==> src/rtl/mii_frame_gen.sv <==
// mii_frame_gen: MII transmit frame generator. Emits preamble, SFD,
// Ethernet header, pattern payload and CRC-32 FCS, nibble-serial.
// Ports:
//   mii_tx_clk  25 MHz MII clock, rising edge only
//   rst         synchronous active-high reset
//   start       start pulse (IDLE only)
//   stop        graceful stop request
//   frame_cnt   frames to send, 0 = continuous (latched at start)
//   err_inject  corrupt next frame with one tx_er cycle
//   busy, done, frames_sent   status
//   mii_tx_en, mii_tx_er, mii_tx_da   MII transmit bus
module mii_frame_gen #(
  parameter logic [47:0] DST_MAC      = 48'hFFFF_FFFF_FFFF,
  parameter logic [47:0] SRC_MAC      = 48'h000A_3501_FEC0,
  parameter logic [15:0] ETH_TYPE     = 16'h0800,
  parameter int          PAYLOAD_LEN  = 46,
  parameter int          IFG_NIBBLES  = 24,
  parameter int          PATTERN_MODE = 0,
  parameter logic [7:0]  FILL_BYTE    = 8'hA5
) (
  input  logic        mii_tx_clk,
  input  logic        rst,
  input  logic        start,
  input  logic        stop,
  input  logic [15:0] frame_cnt,
  input  logic        err_inject,
  output logic        busy,
  output logic        done,
  output logic [15:0] frames_sent,
  output logic        mii_tx_en,
  output logic        mii_tx_er,
  output logic [3:0]  mii_tx_da
);

  localparam logic [111:0] HDR_BITS =
    {DST_MAC, SRC_MAC, ETH_TYPE};
  localparam logic [11:0] PAY_LAST =
    12'(2 * PAYLOAD_LEN - 1);
  localparam logic [11:0] IFG_LAST =
    12'(IFG_NIBBLES - 1);
  localparam logic [31:0] POLY = 32'hEDB8_8320;

  if (PAYLOAD_LEN < 46 || PAYLOAD_LEN > 1500)
  begin : g_bad_len
    $error("PAYLOAD_LEN must be 46..1500");
  end

  if (IFG_NIBBLES < 24) begin : g_bad_ifg
    $error("IFG_NIBBLES must be at least 24");
  end

  typedef enum logic [2:0] {
    IDLE, PRE, SFD, HDR, PAY, FCS, IFG
  } state_t;

  state_t      state, state_nxt;
  logic [11:0] cnt, cnt_nxt;
  logic [31:0] crc, crc_nxt;
  logic [15:0] fc, fc_nxt;
  logic [15:0] sent_nxt;
  logic        stop_req, stop_nxt;
  logic [7:0]  seq, seq_nxt;
  logic        err, err_nxt;
  logic        launch;
  logic        en_nxt, er_nxt;
  logic [3:0]  da_nxt;
  logic [7:0]  hdr_byte, pay_byte;

  // Reflected CRC-32, four bits per call, LSB first.
  function automatic logic [31:0] crc_nib(
    input logic [31:0] c,
    input logic [3:0]  d
  );
    logic [31:0] r;
    r = c ^ {28'h0, d};
    for (int i = 0; i < 4; i++)
      r = r[0] ? ((r >> 1) ^ POLY) : (r >> 1);
    return r;
  endfunction

  // Sequencing: state/cnt name the nibble currently on the wire;
  // the *_nxt values describe the nibble driven at the next edge.
  always_comb begin
    state_nxt = state;
    cnt_nxt   = cnt + 12'd1;
    fc_nxt    = fc;
    sent_nxt  = frames_sent;
    stop_nxt  = stop_req | stop;
    seq_nxt   = seq;
    err_nxt   = err;
    launch    = 1'b0;
    unique case (state)
      IDLE: begin
        cnt_nxt  = '0;
        stop_nxt = 1'b0;
        if (start) begin
          state_nxt = PRE;
          fc_nxt    = frame_cnt;
          sent_nxt  = '0;
          launch    = 1'b1;
        end
      end
      PRE: if (cnt == 12'd14) begin
        state_nxt = SFD;
        cnt_nxt   = '0;
      end
      SFD: begin
        state_nxt = HDR;
        cnt_nxt   = '0;
      end
      HDR: if (cnt == 12'd27) begin
        state_nxt = PAY;
        cnt_nxt   = '0;
      end
      PAY: if (cnt == PAY_LAST) begin
        state_nxt = FCS;
        cnt_nxt   = '0;
      end
      FCS: if (cnt == 12'd7) begin
        state_nxt = IFG;
        cnt_nxt   = '0;
        sent_nxt  = frames_sent + 16'd1;
      end
      IFG: if (cnt == IFG_LAST) begin
        cnt_nxt = '0;
        if (stop_req || stop ||
            (fc != 16'd0 && frames_sent == fc)) begin
          state_nxt = IDLE;
        end else begin
          state_nxt = PRE;
          launch    = 1'b1;
        end
      end
      default: state_nxt = IDLE;
    endcase

    // Per-frame attributes are frozen when a preamble begins.
    if (launch) begin
      seq_nxt = sent_nxt[7:0];
      err_nxt = err_inject;
    end

    hdr_byte = HDR_BITS[7'd104 - {cnt_nxt[4:1], 3'b000} +: 8];
    pay_byte = (PATTERN_MODE != 0) ? FILL_BYTE
             : cnt_nxt[8:1] + seq_nxt;

    en_nxt  = 1'b0;
    er_nxt  = 1'b0;
    da_nxt  = 4'h0;
    crc_nxt = crc;
    unique case (state_nxt)
      PRE: begin
        en_nxt = 1'b1;
        da_nxt = 4'h5;
      end
      SFD: begin
        en_nxt = 1'b1;
        da_nxt = 4'hD;
      end
      HDR: begin
        en_nxt  = 1'b1;
        da_nxt  = cnt_nxt[0] ? hdr_byte[7:4]
                             : hdr_byte[3:0];
        crc_nxt = crc_nib(
          (state == HDR) ? crc : 32'hFFFF_FFFF, da_nxt);
      end
      PAY: begin
        en_nxt  = 1'b1;
        da_nxt  = cnt_nxt[0] ? pay_byte[7:4]
                             : pay_byte[3:0];
        er_nxt  = err_nxt && (cnt_nxt == 12'd0);
        crc_nxt = crc_nib(crc, da_nxt);
      end
      FCS: begin
        en_nxt  = 1'b1;
        da_nxt  = ~crc[3:0];
        crc_nxt = {4'h0, crc[31:4]};
      end
      default: ;
    endcase
  end

  always_ff @(posedge mii_tx_clk) begin
    if (rst) begin
      state       <= IDLE;
      cnt         <= '0;
      crc         <= '1;
      fc          <= '0;
      stop_req    <= 1'b0;
      seq         <= '0;
      err         <= 1'b0;
      busy        <= 1'b0;
      done        <= 1'b0;
      frames_sent <= '0;
      mii_tx_en   <= 1'b0;
      mii_tx_er   <= 1'b0;
      mii_tx_da   <= 4'h0;
    end else begin
      state       <= state_nxt;
      cnt         <= cnt_nxt;
      crc         <= crc_nxt;
      fc          <= fc_nxt;
      stop_req    <= stop_nxt;
      seq         <= seq_nxt;
      err         <= err_nxt;
      busy        <= (state_nxt != IDLE);
      done        <= (state == IFG) && (state_nxt == IDLE);
      frames_sent <= sent_nxt;
      mii_tx_en   <= en_nxt;
      mii_tx_er   <= er_nxt;
      mii_tx_da   <= da_nxt;
    end
  end

endmodule

==> config.mk <==
export PLATFORM = asap7
export DESIGN_NAME = mii_frame_gen
export DESIGN_NICKNAME = d
export VERILOG_FILES = /design/src/rtl/mii_frame_gen.sv
export SDC_FILE = /design/constraint.sdc
export NUM_CORES = 1
export LEC_CHECK = 0
export BUFFER_PORTS_ARGS = -buffer_cell BUFx3_ASAP7_75t_R
export CAP_MARGIN = 20
export CORE_MARGIN = 1
export CORE_UTILIZATION = 45
export CORNER = TC
export CTS_CLUSTER_SIZE = 12
export DETAILED_ROUTE_END_ITERATION = 6
export GPL_ROUTABILITY_DRIVEN = 0
export RECOVER_POWER = 50
export SYNTH_ARGS = -nofsm -noshare
export SYNTH_HDL_FRONTEND = slang
export SYNTH_SLANG_ARGS = --single-unit
export TNS_END_PERCENT = 30
==> constraint.sdc <==
# times in ps, capacitances in fF
create_clock -name mii_tx_clk -period 1091 [get_ports mii_tx_clk]
set_input_delay 109.1 -clock mii_tx_clk [delete_from_list [all_inputs] [get_ports mii_tx_clk]]
set_output_delay 109.1 -clock mii_tx_clk [all_outputs]
set_load 2 [all_outputs]
==> impl_results.md, run 1 <==
- Tightest Pin Transition: 170 ps
- RR Endpoint: crc[21]
- Post-route M2 wirelength: around 880 um
- Initial Utilization: 0.458
- Total GRT Usage: 0.0968
- Clock Tree Buf Depth: 2
- Fin nets: 848
- Final Slew Violations: 0
- Die H: 17.0 um
- Register-to-register setup slack: 321 ps
- Async set-reset flop share out of synthesis: 0
- Required @ worst endpoint: 1158 ps
- Setup TNS: 0 ps
- Ports: 45
- Net switching power: 0.0706 mW
- Max VDD drop: 0.634 mV
- Die X: approximately 17 um
- Syn Nets: 832
- Max_cap viols: 0
- Sw frac: 0.313
- Syn Std Cell Area: 102 um2
- Comb power frac: 0.228
- Kind of critical path: reg2reg
- Antenna viol nets, final: 0
- Worst hold stages: 1
- Vias: 7629
- Crit share post-route: 0.705
- Avg WL per Cell: roughly 2.5 um
- Hold Fails Final Rpt: 0
- Power Density: 2090 mW/mm2
- Post-synthesis sequential area ratio: 0.278
- Cell count of the worst reg-to-reg path: 16
- Synth-to-Final Area Change: 5.88%
- Hold EP: crc[5]
- First-pass GRT wire length: 3570 um
- Grt total ovfl: 0
- Setup Buffers After CTS: 0
- M3 routed wirelength: roughly 1200 um
- Setup Skew: 6.73 ps
- Flop pwr share: 0.489
- PortBufs: 44
- M4 wire length: about 150 um
- Drt first pass iters: 4
- P_int: around 0.15 mW
- Total CTS buffers: 9
- Leakage: 101 nW
- Final setup vio count: 0
- Crit path launch: state[2]
- Post-layout util: 0.485
- Clock power frac: 0.282
- Clk pin slew, worst setup/hold paths: 32 ps
- Synth top area share: 0.278
- DRC Markers: 0
- Hold Path Class: reg2reg
- Largest net degree at the start of global routing: 51
- Rows: 55
- Synth Instances: 810
- Root Driver: BUFx4
- Crit-path max FO: 38
- Vias in the first global route: 6959
- TritonCTS clock tree: done
- Setup crit start kind: flop
- RR Startpoint: state[2]
- Worst path arrival time: about 840 ps
- Depth of the CTS H-tree: 3
- Cts hold-fix bufs: 0
- Outcome: completed
- Core area: 222 um2
- Yosys Warn Count: 1
- Share of layout cells above drive strength 1: 0.353
- RSZ-0062 raised after global routing: false
- DIE AREA: just under 300 um2
- CTS Sinks: 97
- Final WL: 2310 um
- Commonest non-fill, non-tap cell in the layout: DFFHQNx1
- Synth area leader: DFFHQNx1
- Synth unique cells: 44
- CP Capture Type: flop
- Vias per Instance: about 8.1
- Flop and latch count out of synthesis: 97
- PostCTS Resize Cnt: 0
- Fin crit period: 770 ps
- DP HPWL: 1720 um
- Syn avg cell area: 0.126 um2
- Critical hold path startpoint: crc[5]
- # diodes: 0
- Ys flop type: DFFHQNx1
- DRT iter0 DRCs: 230
- Area contributors post-synth: DFFHQNx1 28%, XNOR2x2 5.7%, NAND2x1 5.1%
- Highest clock rate: 1300 MHz
- Worst-skew pair later-pin latency: 70 ps
- Most frequent cells in the layout: 97 x DFFHQNx1, 64 x INVx1, 59 x NAND2x1, 57 x AO21x1, 46 x OA21x2
- Max-slew headroom: 0.470
## per-stage QoR
stage / total power [mW] / hold slack [ps] / worst slack [ps] / area (um2) / instances
4_1_cts: 0.226 / 52.4 / 346 / 108 / 941
6_report: 0.225 / 52.8 / 321 / 108 / 941
5_1_grt: 0.232 / 55.3 / 302 / 108 / 941
3_3_place_gp: 0.166 / 51.8 / 358 / 106 / 925
3_5_place_dp: 0.166 / 53.0 / 346 / 106 / 925
2_1_floorplan: 0.160 / 50.2 / 407 / 102 / 810
## logic make-up (layout without fill, tap and decap cells)
group,Yosys count,count (layout),synth area share
compound gates,255,255,0.289
fa+ha+maj,1,1,0.00201
flops,97,97,0.278
simple gates,279,279,0.258
buf+inv,106,127,0.0583
xor+xnor,72,72,0.115
## worst max-delay path by stage
| stage | cells after the start | slack [ps] | endpoint |
|---|---|---|---|
| 2_1_floorplan | 19 | 407 | crc[18] |
| 3_5_place_dp | 17 | 346 | crc[27] |
| 5_1_grt | 18 | 302 | crc[18] |
| 4_1_cts | 17 | 346 | crc[18] |
| 6_report | 16 | 321 | crc[21] |
| 3_3_place_gp | 17 | 358 | crc[27] |
## worst max-delay path: stages, from the launching register on
cell and delay, ps:
DFFHQNx1 85, AND3x1 43, NAND2x1 70, BUFx2 96
AND2x2 44, AOI21x1 16, OA21x2 29, OR4x1 47
OA22x2 34, OA211x2 37, OAI21x1 12, AND4x2 40
XNOR2x2 58, XOR2x2 47, XNOR2x1 24, AO222x2 40
AO21x2 24
## power by group through the flow
stage                     clock network (mW)  registers, mW  logic [mW]
after floorplan                            0          0.114      0.0456
after global placement                     0          0.115      0.0511
after detailed placement                   0          0.115      0.0513
after CTS                             0.0648          0.110      0.0515
after global routing                  0.0678          0.110      0.0534
final                                 0.0636          0.110      0.0514
## layout make-up
| type | instances | area, um2 |
|---|---|---|
| Sequential cell | 97 | 28.3 |
| Timing Repair Buffer | 46 | 3.66 |
| Fill cell | 1152 | 114 |
| Inverter | 65 | 2.86 |
| Tap cell | 110 | 3.21 |
| Multi-Input combinational cell | 607 | 67.3 |
| Clock inverter | 6 | 1.36 |
| Clock buffer | 10 | 1.04 |
## registers in the layout, indices dropped and copies added, names as in the netlist
name,count
mii_tx_er,1
seq,8
stop_req,1
state,3
busy,1
done,1
frames_sent,16
mii_tx_da,4
cnt,12
err,1
mii_tx_en,1
crc,32
fc,16
## cell usage after synthesis (all sizes together) (2+ instances only)
library cell / count
NAND3: 4
OA211: 35
DFFHQN: 97
NOR2: 36
INV: 65
AO222: 3
AND4: 14
AO21: 61
AO211: 3
AND2: 40
OA22: 5
AND5: 9
OR2: 19
AOI21: 32
OA222: 2
AO32: 8
BUF: 41
NOR3: 4
XOR2: 29
OR3: 33
XNOR2: 43
OAI21: 25
OA21: 46
AND3: 43
OAI22: 2
AO221: 15
AO22: 3
OR4: 12
OR5: 6
OA31: 3
NAND2: 59
AOI22: 9
## metal layers
metal  share of wire  global-route usage  up-vias
M5             0.022              0.0172        2
M3              0.53               0.213      370
M7            0.0013                   0        -
M4             0.066              0.0196       63
M2              0.38               0.216     4282
M6                 0                   0        2
M1                 -                   -     2910
Power figures use the tool's default switching activity.
==> inputs of run 2 (changes only) <==
--- a/config.mk
+++ b/config.mk
@@ -13,6 +13,7 @@
 export CTS_CLUSTER_SIZE = 12
 export DETAILED_ROUTE_END_ITERATION = 6
 export GPL_ROUTABILITY_DRIVEN = 0
+export PLACE_DENSITY = 0.66
 export RECOVER_POWER = 50
 export SYNTH_ARGS = -nofsm -noshare
 export SYNTH_HDL_FRONTEND = slang
==> constraint.sdc (replaced) <==
# times in ps, capacitances in fF
create_clock -name mii_tx_clk -period 670 [get_ports mii_tx_clk]
set_input_delay 67 -clock mii_tx_clk [delete_from_list [all_inputs] [get_ports mii_tx_clk]]
set_output_delay 67 -clock mii_tx_clk [all_outputs]
set_load 2 [all_outputs]
==> run 2 against run 1 <==
- largest power group unchanged
- worst setup slack got worse by 310 ps
- sequential cell count did not move
- via count rose by 1.5%
- non-clock buffer count rose by 51
- fmax rose by 18%
==> impl_results.md, run 2 (same netlist as run 1, synthesis figures left out) <==
- Outcome: completed
- Net switching power: 0.115 mW
- Root Driver: BUFx4
- Tightest Pin Transition: 163 ps
- Final setup vio count: 0
- Share of layout cells above drive strength 1: 0.397
- Final Slew Violations: 0
- DIE AREA: between 200 and 300 um2
- Post-layout util: 0.505
- Kind of critical path: reg2reg
- Grt total ovfl: 0
- RSZ-0062 raised after global routing: true
- Vias: 7747
- Core area: 222 um2
- Max_cap viols: 0
- TritonCTS clock tree: done
- Setup TNS: 0 ps
- Flop pwr share: 0.469
- Sw frac: 0.302
- Total CTS buffers: 9
- Rows: 55
- Cts hold-fix bufs: 0
- CP Capture Type: flop
- Setup slack at placement: roughly 15 ps
- Design Area, Final: ~110 um2
- Power Density: 3390 mW/mm2
- Placed instance area: 110 um2
- Fin crit period: 655 ps
- PortBufs: 44
- Reg with most FFs: crc
- Max-slew headroom: 0.490
- Crit-path max FO: 5
- Die H: 17.0 um
- Drt first pass iters: 4
- Max FFs per register: 32
- Worst-skew pair later-pin latency: about 70 ps
- First-pass GRT wire length: 3580 um
- Highest clock rate: 1530 MHz
- Clk pin slew, worst setup/hold paths: 36 ps
- DRC Markers: 0
- Clock power frac: 0.299
- Synth-to-Final Area Change: 10.4%
- Vias per Instance: about 8
- Hold Fails Final Rpt: 0
- Ports: 45
- Total GRT Usage: 0.0969
- Avg WL per Cell: 2.31 um
- Final setup margin: around 15 ps
- Die X: 17.0 um
- Vias in the first global route: 6956
- Largest net degree at the start of global routing: 40
- DRT iter0 DRCs: 222
- Setup crit start kind: flop
- Antenna viol nets, final: 0
- Commonest non-fill, non-tap cell in the layout: DFFHQNx1
- Depth of the CTS H-tree: 3
- Required @ worst endpoint: between 700 and 800 ps
- P_int: around 0.27 mW
- Tot Pwr: 0.381 mW
- Most frequent cells in the layout: 96 x DFFHQNx1, 71 x BUFx3, 64 x INVx1, 59 x NAND2x1, 56 x AO21x1
- Initial Utilization: 0.458
- Worst path arrival time: slightly above 700 ps
- Leakage: 112 nW
- Largest registers: crc (32), fc (16), frames_sent (16)
- Max VDD drop: ~1.2 mV
- CTS Sinks: 97
- Crit share post-route: 0.978
- DP HPWL: about 1700 um
- Comb power frac: 0.231
- Setup Skew: slightly above 7 ps
- Fin nets: 899
- Hold Path Class: in2reg
- Final WL: approximately 2300 um
- # diodes: 0
- Clock Tree Buf Depth: 2
-- run 2: cell types whose count changed in the layout (fill, tap and decap cells not counted), sizes merged --
| cell | change |
|---|---|
| BUF | +51 |
| CKINVDC | -2 |
| INV | +2 |
-- run 2: power by group through the flow --
stage	registers [mW]	clock network (mW)	logic [mW]
global route	0.179	0.120	0.0915
floorplan	0.186	0	0.0743
detailed placement	0.186	0	0.0872
global placement	0.187	0	0.0869
CTS	0.179	0.115	0.0874
finish	0.179	0.114	0.0881
-- run 2: routing by layer --
metal | vias up | track usage | wire (um)
M7 | - | 0 | 0
M6 | 0 | 0 | 0
M5 | 0 | 0.0149 | 40
M4 | 56 | 0.0236 | 164
M3 | 390 | 0.201 | 1160
M2 | 4289 | 0.230 | 922
M1 | 3012 | - | -
-- run 2: what timing repair did --
item / CTS / global route
gates resized for setup: 0 / 3
setup buffers: 0 / 8
endpoints found under the setup margin: 0 / 14
-- run 2: layout make-up --
| class | count | area, um2 |
|---|---|---|
| clock buffers | 10 | 1.36 |
| clock inverters | 6 | 0.875 |
| fillers | 1194 | 110 |
| inverters | 65 | 2.86 |
| multi-input cells | 607 | 67.6 |
| flip-flops and latches | 97 | 28.3 |
| well taps | 110 | 3.21 |
| repair buffers | 97 | 8.11 |
-- run 2: worst max-delay path, cell delays in order (launching register included) --
cell	delay [ps]
DFFHQNx1	69
XOR2x2	34
OR4x1	37
OR5x1	51
OA21x2	30
OA21x2	29
NOR2x2	15
AND3x1	30
FAx1	25
OA31x2	37
OA31x2	31
OR5x1	47
OA211x2	40
XNOR2x2	32
XNOR2x1	34
XOR2x2	39
XNOR2x1	21
OA21x2	26
AOI21x1	12
-- run 2: final timing paths --
check	startpoint	to	slack, ps	depth (start not counted)
worst min-delay path	frame_cnt[1]	fc[1]	20	2
worst min register to register	crc[5]	crc[5]	52	1
worst max-delay path	frames_sent[14]	crc[18]	15	18
worst max register to register	frames_sent[14]	crc[18]	15	18
-- run 2: through the flow --
stage	cells	hold WS, ps
global route	992	15.0
CTS	984	19.1
finish	992	20.1
floorplan	810	50.2
global placement	968	51.6
detailed placement	968	52.5
